## src/rtl/mult_scheduler.sv

```systemverilog
// mult_scheduler
// Shares one sequential shift-and-add unsigned multiplier between two
// requesters. A round-robin arbiter picks a winner in IDLE, its operands are
// latched, the multiply runs one partial product per cycle for WIDTH cycles,
// and the product is returned with a done pulse to the owner. When TX_EN is
// set, the result is then handed to a UART through a start/busy handshake.
//
// Ports
//   CLK            system clock, rising edge
//   rst            asynchronous active-low reset
//   req0, req1     operation requests
//   a0, b0         requester 0 multiplier / multiplicand
//   a1, b1         requester 1 multiplier / multiplicand
//   gnt0, gnt1     one-cycle accept pulse (operands latched on that edge)
//   done0, done1   one-cycle completion pulse to the owning requester
//   product        last completed result, held until the next completion
//   busy           high whenever the sequencer is not idle
//   tx_start       one-cycle start pulse to the UART
//   tx_busy        UART busy, blocks a new start while high
//   tx_data        copy of product for the UART
module mult_scheduler #(
   parameter int WIDTH = 4,
   parameter bit TX_EN = 1'b1
) (
   input  logic                 CLK,
   input  logic                 rst,
   input  logic                 req0,
   input  logic                 req1,
   input  logic [WIDTH-1:0]     a0,
   input  logic [WIDTH-1:0]     b0,
   input  logic [WIDTH-1:0]     a1,
   input  logic [WIDTH-1:0]     b1,
   output logic                 gnt0,
   output logic                 gnt1,
   output logic                 done0,
   output logic                 done1,
   output logic [2*WIDTH-1:0]   product,
   output logic                 busy,
   output logic                 tx_start,
   input  logic                 tx_busy,
   output logic [2*WIDTH-1:0]   tx_data
);

   localparam int PW = 2 * WIDTH;
   localparam int CW = (WIDTH > 1) ? $clog2(WIDTH) : 1;
   localparam logic [CW-1:0] CNT_LAST = CW'(WIDTH - 1);

   typedef enum logic [1:0] {
      IDLE = 2'd0,
      MUL  = 2'd1,
      SEND = 2'd2
   } state_t;

   state_t           state_r;
   logic             ptr_r;      // requester favoured on contention
   logic             owner_r;    // requester whose operation is in flight
   logic [WIDTH-1:0] a_r;
   logic [WIDTH-1:0] b_r;
   logic [PW-1:0]    acc_r;
   logic [CW-1:0]    cnt_r;

   logic             pick1_s;
   logic [PW-1:0]    addend_s;
   logic [PW-1:0]    acc_next_s;

   // Arbitration: a lone request wins outright, contention follows the pointer.
   always_comb begin
      pick1_s = 1'b0;
      if (req0 && req1) begin
         pick1_s = ptr_r;
      end else if (req1) begin
         pick1_s = 1'b1;
      end else begin
         pick1_s = 1'b0;
      end
   end

   // Partial product for the current multiplier bit, zero-extended so the
   // shifted multiplicand never loses bits.
   always_comb begin
      addend_s = {PW{1'b0}};
      if (a_r[cnt_r]) begin
         addend_s = {{WIDTH{1'b0}}, b_r} << cnt_r;
      end else begin
         addend_s = {PW{1'b0}};
      end
      acc_next_s = acc_r + addend_s;
   end

   // Sequencer: arbitration, multiply iterations, result hand-off.
   always_ff @(posedge CLK or negedge rst) begin
      if (!rst) begin
         state_r  <= IDLE;
         ptr_r    <= 1'b0;
         owner_r  <= 1'b0;
         a_r      <= {WIDTH{1'b0}};
         b_r      <= {WIDTH{1'b0}};
         acc_r    <= {PW{1'b0}};
         cnt_r    <= {CW{1'b0}};
         product  <= {PW{1'b0}};
         gnt0     <= 1'b0;
         gnt1     <= 1'b0;
         done0    <= 1'b0;
         done1    <= 1'b0;
         tx_start <= 1'b0;
         busy     <= 1'b0;
      end else begin
         // pulses default low so none can last more than one cycle
         gnt0     <= 1'b0;
         gnt1     <= 1'b0;
         done0    <= 1'b0;
         done1    <= 1'b0;
         tx_start <= 1'b0;
         case (state_r)
            IDLE: begin
               if (req0 || req1) begin
                  owner_r <= pick1_s;
                  ptr_r   <= ~pick1_s;
                  a_r     <= pick1_s ? a1 : a0;
                  b_r     <= pick1_s ? b1 : b0;
                  acc_r   <= {PW{1'b0}};
                  cnt_r   <= {CW{1'b0}};
                  gnt0    <= ~pick1_s;
                  gnt1    <= pick1_s;
                  busy    <= 1'b1;
                  state_r <= MUL;
               end else begin
                  busy    <= 1'b0;
               end
            end
            MUL: begin
               acc_r <= acc_next_s;
               cnt_r <= cnt_r + CW'(1);
               if (cnt_r == CNT_LAST) begin
                  product <= acc_next_s;
                  done0   <= ~owner_r;
                  done1   <= owner_r;
                  if (TX_EN) begin
                     state_r <= SEND;
                     busy    <= 1'b1;
                  end else begin
                     state_r <= IDLE;
                     busy    <= 1'b0;
                  end
               end else begin
                  busy <= 1'b1;
               end
            end
            SEND: begin
               if (!tx_busy) begin
                  tx_start <= 1'b1;
                  state_r  <= IDLE;
                  busy     <= 1'b0;
               end else begin
                  busy     <= 1'b1;
               end
            end
            default: begin
               state_r <= IDLE;
               busy    <= 1'b0;
            end
         endcase
      end
   end

   assign tx_data = product;

endmodule

```

## config.mk

```make
export PLATFORM = asap7
export DESIGN_NAME = mult_scheduler
export DESIGN_NICKNAME = d
export VERILOG_FILES = /design/src/rtl/mult_scheduler.sv
export SDC_FILE = /design/constraint.sdc
export NUM_CORES = 1
export LEC_CHECK = 0
export ABC_AREA = 1
export BUFFER_PORTS_ARGS = -buffer_cell BUFx3_ASAP7_75t_R
export CAP_MARGIN = 10
export CORE_MARGIN = 0.75
export CORE_UTILIZATION = 25
export CORNER = WC
export CTS_CLUSTER_SIZE = 16
export DETAILED_ROUTE_END_ITERATION = 8
export SYNTH_ARGS = -nofsm -noshare
export SYNTH_HDL_FRONTEND = slang
export SYNTH_SLANG_ARGS = --single-unit
```

## constraint.sdc

```tcl
# times in ps, capacitances in fF
create_clock -name CLK -period 1310 [get_ports CLK]
set_input_delay 65.5 -clock CLK [delete_from_list [all_inputs] [get_ports CLK]]
set_output_delay 65.5 -clock CLK [all_outputs]
set_load 5 [all_outputs]
```

==> results of run 1 <==
flip-flops by register name, indices dropped and copies added, names as in the netlist:
name      flops
tx_start      1
acc_r         8
owner_r       1
done1         1
cnt_r         2
gnt1          1
a_r           4
state_r       2
b_r           4
gnt0          1
done0         1
busy          1
ptr_r         1
product       8
synth_stat cells, drive strengths merged (2+ instances only):
cell       instances  area share [%]
INV               51             6.8
DFFASRHQN         36              38
NOR2              36             9.3
NAND2             30             7.8
OAI21             23             7.5
BUF               17             4.6
AOI21             15             4.9
AND2              12             3.1
AO21              12             2.9
NAND3              7             3.1
XOR2               7             3.3
AO221              6             2.4
AND3               3            0.73
AO32               3            0.98
OAI22              3             1.2
NOR3               2            0.90
OA21               2            0.57
OR3                2            0.49
worst max path at each step:
stage,end,startpoint,slack [ps],cells past startpoint
floorplan,acc_r[6],cnt_r[0],780,12
global placement,acc_r[6],cnt_r[0],697,12
detailed placement,acc_r[6],cnt_r[0],685,12
CTS,acc_r[6],cnt_r[0],682,12
global route,acc_r[6],cnt_r[0],658,12
finish,acc_r[6],cnt_r[0],682,12
logic make-up (layout without fill, tap and decap cells):
kind of cell	after synthesis	after routing
and+or+nand+nor	93	93
buffers and inverters	68	103
AOI/OAI and AO/OA	65	65
DFF	36	36
xor gates and xnor gates	7	7
adders and majority gates	1	1
other	1	36
cell type report:
| type | instances | area, sq um | share of cell area, % |
|---|---|---|---|
| timing repair buffer | 44 | 3.82 | 8.89 |
| tie | 36 | 1.57 | 3.66 |
| clock buffer | 6 | 0.714 | 1.66 |
| tap | 88 | 2.57 | 5.97 |
| inverter | 51 | 2.42 | 5.63 |
| sequential | 36 | 13.6 | 31.8 |
| clock inverter | 2 | 0.160 | 0.373 |
| multi-input combinational | 166 | 18.1 | 42.0 |
worst max-delay path: stages, from the launching register on:
cell         delay [ps]
DFFASRHQNx1         108
BUFx2                88
INVx11               30
NOR2x2               19
OAI21x1              42
NOR2x1               49
NAND2x2              34
FAx1                 43
NAND3x1              59
NOR2x1               31
OAI21x1              23
XOR2x2               48
OAI21x1              18
power by group:
group,total [mW],switching [mW],internal (mW)
Clock,0.0178,0.00932,0.00845
Combinational,0.110,0.0688,0.0412
Sequential,0.0477,0.00971,0.0379
layer usage:
metal  vias to the layer above  track usage [%]  routed length, microns  share of wire [%]
M4                          13             1.71                      40                6.1
M2                        1270             11.3                     304                 47
M5                           0            0.650                       8                1.2
M1                         939                -                       -                  -
M3                          79             8.89                     300                 46
M7                           -                0                       0                  0
M6                           0                0                       0                  0
==> run metrics, run 1 <==
DP HPWL=525 microns; largest family of logic cells by synthesized area=simple AND/OR/NAND/NOR gates; critical path type=reg -> reg; crit-path max FO=12; commonest non-fill, non-tap cell in the layout=INVx1; WHS=2.90 ps; Finished Layout Cells=429; Static Leakage=415 nW; outcome=finished clean; arrival time at the worst endpoint=677 ps; total CTS buffers=5; FF-to-FF Start=cnt_r[0]; kind of end point of the critical path=flop; netlist area before placement=35.8 sq um; Die Y=13.5 microns; gpl congestion=0.556; fmax=1590 MHz; Yosys cell types=31; antenna-violating nets left=0; Die W=13.5 microns; Simple-Gate Fraction of Synth Area=25.7%; CP startpoint kind=flop; NumNets Final=362; adder-cell share of the synthesized area=0.570%; diode count=0; ys flop type=DFFASRHQNx1; CTS Hold Buffers Added=0; MaxCap Viol Count=0; total power=0.176 mW; total track usage=4.63%; final worst-path cycle share=47.9%; register area share after synthesis=38.1%; R2R setup slack=682 ps; fin util=30.3%; 1st-iter DRT viols=47; DRC viols=0; largest net degree at the start of global routing=37; DR WL/cell=1.52 microns; drt pass-1 iters=2; pwr dens=4090 mW/mm^2; Root Driver=BUFx4; Bufs on Longest Clock Path=2; floorplan row count=44; Compound-Gate Fraction of Synth Area=20.9%; share of layout cells above drive strength 1=23.2%; Cell Area, Placed=42.1 sq um; vias in the first global route=2294; Setup TNS=0 ps; # IOs=43; Reg-to-Reg End=acc_r[6]; setup violators final=0; placed cells=421; synthesized instance count=271; RSZ-0062 raised after global routing=no; number of synthesized register bits=36; share of synthesized flip-flops with an asynchronous set or reset=100%; min cycle time layout=628 ps; Place WS=685 ps; Syn Area/Cell=0.132 sq um; I/O Buffers=42; Slew @ Worst Pin=185 ps; IR drop worst, VDD=0.723 mV; first-pass GRT wire length=1080 microns; Slew HR=42.1%; Worst-path clk slew=38 ps; CTS tree=built; pins over their slew limit=0; CTS Sinks=36; fillers=686; XOR/XNOR Fraction of Synth Area=3.30%; final count of hold timing violations=0; CP required=1359 ps; core area=142 sq um; Vias=2301; Syn-to-layout area delta=19.9%; post-route cell area=43.0 sq um; most frequent cells in the layout=48 x INVx1, 42 x BUFx3, 36 x DFFASRHQNx1, 36 x TIEHIx1, 33 x NOR2x1; initial core utilization=25.3%; H-tree Lvls=2; final worst slack=682 ps; Final Skew=6.83 ps; Ys Warns=1; Reg2Reg Depth=12; Post-CTS Setup Inserts=0; Clk Latency, worst-skew pair=82 ps; wirelength, routed=653 microns; grt total ovfl=0; vias per inst=5.36; post-cts resize count=0; Hold Crit Class=in -> async; DIE AREA=181 sq um
(Power assumes the default switching activity.)
==> inputs of run 2 (changes only) <==
Settings changed: ABC_AREA 1 to 0.
Clock period 1310 ps to 510 ps, I/O delays scaled along.
==> run 2 against run 1 <==
The run now ends with negative setup slack unresolved. Combinational power rose to 3.1 times the previous value. Core utilization up 2.9 points. Sequential share of layout area down 1.5 points. Hold slack better by 0.26 ps. Non-clock buffer count up 52. Cell count up 4.4%. Sequential power rose to 2.6 times the previous value. Largest power group unchanged.
==> run metrics, run 2 <==
IR drop worst, VDD=3.49 mV; # IOs=43; commonest non-fill, non-tap cell in the layout=BUFx2; 1st-iter DRT viols=66; drt pass-1 iters=3; crit path to=acc_r[6]; H-tree Lvls=2; arrival time at the worst endpoint=655 ps; synthesized instance count=245; Crit path largest cell delay=111 ps; FF-to-FF Start=cnt_r[0]; Slew @ Worst Pin=204 ps; Reg-to-Reg End=acc_r[6]; DP HPWL=533 microns; initial core utilization=25.4%; NumNets Final=383; outcome=finished, violations left; grt total ovfl=0; floorplan row count=43; first-pass GRT wire length=1160 microns; Vias=2526; number of cells on the critical path=11; Final Skew=4.98 ps; Slew HR=36.3%; Clk Latency, worst-skew pair=80 ps; cell taking the most area after synthesis=DFFASRHQNx1; Ys Warns=1; wirelength, routed=694 microns; violated checks=negative setup slack; antenna-violating nets left=0; share of synthesized flip-flops with an asynchronous set or reset=100%; final worst slack=-98.3 ps; CP startpoint kind=flop; Syn-to-layout area delta=30.6%; DRC viols=0; number of synthesized register bits=36; R2R setup slack=-98 ps; DIE AREA=176 sq um; Comb pwr share=67.2%; RSZ-0062 raised after global routing=yes; DR WL/cell=1.55 microns; leading registers by flop count=acc_r (8), product (8); I/O Buffers=42; WHS=3.16 ps; Syn Area/Cell=0.141 sq um; Die Y=13.3 microns; Root Driver=BUFx4; kind of end point of the critical path=flop; final count of hold timing violations=0; register area share after synthesis=39.5%; diode count=0; Slowest-stage cell, CP=DFFASRHQNx1; Finished Layout Cells=448; pwr dens=11200 mW/mm^2; fillers=640; Cell Chain, Critical Path=OR3x1, OA21x2, OR2x6, FAx1, INVx1, OA211x2, OA21x2, OA211x2, OA22x2, XNOR2x1, OAI22x1; placed cells=419; net switching fraction of the power=42.4%; final worst-path cycle share=119%; Internal Power=0.292 mW; setup violators final=9; largest net degree at the start of global routing=29; core area=136 sq um; CP Launch Point=cnt_r[0]; Worst-path clk slew=33 ps; gpl congestion=0.545; Bufs on Longest Clock Path=2; Setup TNS=-456 ps; Yosys cell types=40; Clk network pwr share=8.6%; synth cell count leaders=36 x DFFASRHQNx1, 34 x INVx1, 19 x AO21x1; Cell Area, Placed=42.7 sq um; Static Leakage=466 nW; top post-synthesis cells by area=DFFASRHQNx1 39%, AO21x1 4.8%, AND2x2 4.3%; crit-path max FO=3; Yosys top cell area share=39.5%; Die W=13.3 microns; sequential share of power=24.2%; CTS tree=built; P_sw=0.215 mW; Crit path max-delay family=compound AO/OA/AOI/OAI gates; total track usage=5.05%; most frequent cells in the layout=50 x BUFx2, 46 x BUFx3, 36 x DFFASRHQNx1, 36 x TIEHIx1, 34 x INVx1; share of layout cells above drive strength 1=45.0%; buffer and inverter count on the worst path=1; CTS Sinks=36; post-route cell area=45.1 sq um; total power=0.507 mW; critical path type=reg -> reg; most frequent cell after synthesis=DFFASRHQNx1; netlist area before placement=34.6 sq um; fmax=1640 MHz; CP required=556 ps; Hold Crit Class=in -> reg; Reg2Reg Depth=11; total CTS buffers=5; vias per inst=5.64; vias in the first global route=2494; min cycle time layout=608 ps; ys flop type=DFFASRHQNx1; MaxCap Viol Count=0; pins over their slew limit=0
run 2: cell count changes after synthesis, moves of 8 or more:
cell	previous run	this run
AOI21x1	15	6
OR3x1	2	10
OAI21x1	23	8
NAND2x1	27	12
INVx1	48	34
NOR2x1	33	7
run 2: per-layer routing:
layer	global-route usage, %	vias up	routed length (microns)
M5	0.830	0	11
M7	0	-	0
M3	11.1	99	361
M6	0	0	0
M1	-	1006	-
M2	10.8	1398	279
M4	1.67	23	41
run 2: kinds of logic after synthesis:
family | share of synthesized area, %
flip-flops | 39.5
other | 0.127
XOR/XNOR | 4.89
AO/OA/AOI/OAI | 26.4
AND/OR/NAND/NOR | 17.5
buffers and inverters | 10.9
adder cells (fa/ha/maj) | 0.590
run 2: what timing repair did:
item	CTS	global route
endpoints found under the setup margin	10	10
gates resized for setup	5	0
setup buffers	1	2
endpoints found under the hold margin	47	1
hold buffers	19	1
pin swaps	4	3
run 2: stage by stage:
step / worst slack (ps) / util [%]
floorplan: -153 / -
global placement: -90.8 / 31.4
detailed placement: -101 / 31.4
CTS: -97.1 / 33.1
global route: -112 / 33.2
finish: -98.3 / 33.2
run 2: tightest hold or removal path, delay by kind of cell:
kind / cells / cell delay (ps)
compound gates: 2 / 62
buf+inv: 1 / 21
run 2: worst min path at each step:
stage | cells past startpoint | startpoint | to
6_report | 3 | a1[2] | a_r[2]
5_1_grt | 3 | a1[2] | a_r[2]
4_1_cts | 3 | b1[0] | b_r[0]
3_5_place_dp | 3 | tx_busy | tx_start
3_3_place_gp | 3 | tx_busy | tx_start
2_1_floorplan | 0 | rst | a_r[0]
run 2: area by class of cell:
type	instances	area, sq um	area share [%]
clock buffers	7	0.758	1.68
well taps	86	2.51	5.56
repair buffers	96	7.74	17.2
inverters	36	1.65	3.65
multi-input cells	150	17.2	38.0
tie cells	36	1.57	3.49
clock inverters	1	0.0875	0.194
flip-flops and latches	36	13.6	30.2
run 2: power groups by stage:
stage / sequential [mW] / combinational [mW] / clock (mW)
floorplan: 0.125 / 0.277 / 0
global placement: 0.124 / 0.330 / 0
detailed placement: 0.125 / 0.331 / 0
CTS: 0.123 / 0.341 / 0.0444
global route: 0.125 / 0.357 / 0.0465
finish: 0.123 / 0.340 / 0.0436
==> inputs of run 3 (changes only) <==
Settings changed: CELL_PAD_IN_SITES_DETAIL_PLACEMENT set to 0, CELL_PAD_IN_SITES_GLOBAL_PLACEMENT set to 2, PLACE_DENSITY_LB_ADDON set to 0.1.
==> run 3 against run 2 <==
The run still ends with negative setup slack unresolved. Sequential power about the same. Cell area fell by 0.13%. Hold slack lost 0.80 ps. First-iteration DRC count is 44% lower. Clock power shrank 2%. Via count down 1.9%. Worst setup slack improved by 1.8 ps. Critical endpoint unchanged. Largest power group unchanged.
==> run metrics, run 3 (synthesized netlist as in run 2, its figures left out) <==
FF-to-FF Start=cnt_r[0]; IR drop worst, VDD=2.52 mV; Hold Crit Class=in -> reg; drt pass-1 iters=4; outcome=finished, violations left; CP required=556 ps; I/O Buffers=42; grt total ovfl=0; floorplan row count=43; Slowest-stage cell, CP=DFFASRHQNx1; Slew HR=58.6%; arrival time at the worst endpoint=653 ps; Vias=2477; # IOs=43; Crit path largest cell delay=106 ps; Finished Layout Cells=446; leading registers by flop count=acc_r (8), product (8); min cycle time layout=607 ps; Die Y=13.3 microns; largest net degree at the start of global routing=37; DR WL/cell=1.67 microns; wirelength, routed=747 microns; pins over their slew limit=0; critical path's most frequent cell=OA211x2; RSZ-0062 raised after global routing=yes; DIE AREA=176 sq um; gpl congestion=0.533; total CTS buffers=5; final count of hold timing violations=0; antenna-violating nets left=0; Die W=13.3 microns; setup violators final=9; vias per inst=5.55; commonest non-fill, non-tap cell in the layout=BUFx2; initial core utilization=25.4%; NumNets Final=382; Final Skew=4.54 ps; final worst-path cycle share=119%; Bufs on Longest Clock Path=2; kind of end point of the critical path=flop; critical path type=reg -> reg; pwr dens=11300 mW/mm^2; total power=0.508 mW; violated checks=negative setup slack; final worst slack=-96.6 ps; Root Driver=BUFx4; CTS tree=built; MaxCap Viol Count=0; share of layout cells above drive strength 1=44.7%; Static Leakage=465 nW; Clk Latency, worst-skew pair=79 ps; total track usage=5.51%; CTS Sinks=36; vias in the first global route=2462; H-tree Lvls=2; Cell Chain, Critical Path=INVx2, OR5x2, FAx1, INVx1, OA211x2, OA21x2, OA211x2, OA22x2, XNOR2x1, OAI22x1; most frequent cells in the layout=48 x BUFx2, 46 x BUFx3, 36 x DFFASRHQNx1, 36 x TIEHIx1, 34 x INVx1; CP startpoint kind=flop; CP Launch Point=cnt_r[0]; fmax=1650 MHz; first-pass GRT wire length=1220 microns; Hold Startpoint=b1[0]; DP HPWL=597 microns; placed cells=418; 1st-iter DRT viols=37; crit-path max FO=4; diode count=0; Syn-to-layout area delta=30.4%; Worst-path clk slew=32 ps; Slew @ Worst Pin=132 ps; DRC viols=0; core area=136 sq um
==> run 3: layout make-up <==
class	count	area, sq um
Timing Repair Buffer	95	7.74
Tie cell	36	1.57
Fill cell	699	91.0
Tap cell	86	2.51
Sequential cell	36	13.6
Multi-Input combinational cell	150	17.2
Inverter	36	1.65
Clock buffer	7	0.787
==> run 3: path summary, 6_finish.rpt <==
check	to	slack, ps	depth (start not counted)
min in group asynchronous	acc_r[4]	6	4
worst min register to register	done1	84	1
worst max register to register	acc_r[6]	-97	10
max in group asynchronous	b_r[3]	461	4
worst max-delay path	acc_r[6]	-97	10
worst min-delay path	b_r[0]	2	3
==> run 3: layer usage <==
metal  vias up  track usage, %  routed length (microns)
M1        1004               -                        -
M2        1348            12.1                      309
M3         101            11.6                      382
M4          24            1.72                       40
M5           0            1.33                       15
M6           0               0                        0
M7           -               0                        0
==> run 3: timing repair <==
action,4_1_cts,5_1_grt
pin swaps,7,1
endpoints found under the hold margin,47,1
hold buffers,16,1
setup endpoints to repair,8,10
setup buffers,4,1
==> run 3: critical path: cells and delay by family, from the launching register on <==
family,cells,cell delay [ps]
buf+inv,2,54
fa+ha+maj,1,61
compound gates,5,217
flops,1,106
simple gates,1,97
xor+xnor,1,38
==> run 3: metrics by stage <==
step           setup TNS, ps  setup slack [ps]  instance area, sq um  utilization [%]  hold slack, ps
2_1_floorplan           -577              -153                  36.2                -           -2.75
3_3_place_gp            -492             -93.2                  42.6             31.3            59.6
3_5_place_dp            -484             -97.3                  42.6             31.3            60.1
4_1_cts                 -503             -94.1                  44.9             33.0           0.246
5_1_grt                 -634              -111                  45.1             33.1            1.13
6_report                -502             -96.6                  45.1             33.1            2.36
==> run 3: power breakdown <==
part	switching, mW	total (mW)	internal (mW)
registers	0.0213	0.122	0.101
clock network	0.0210	0.0428	0.0218
logic	0.173	0.343	0.170
total	0.215	0.508	0.293
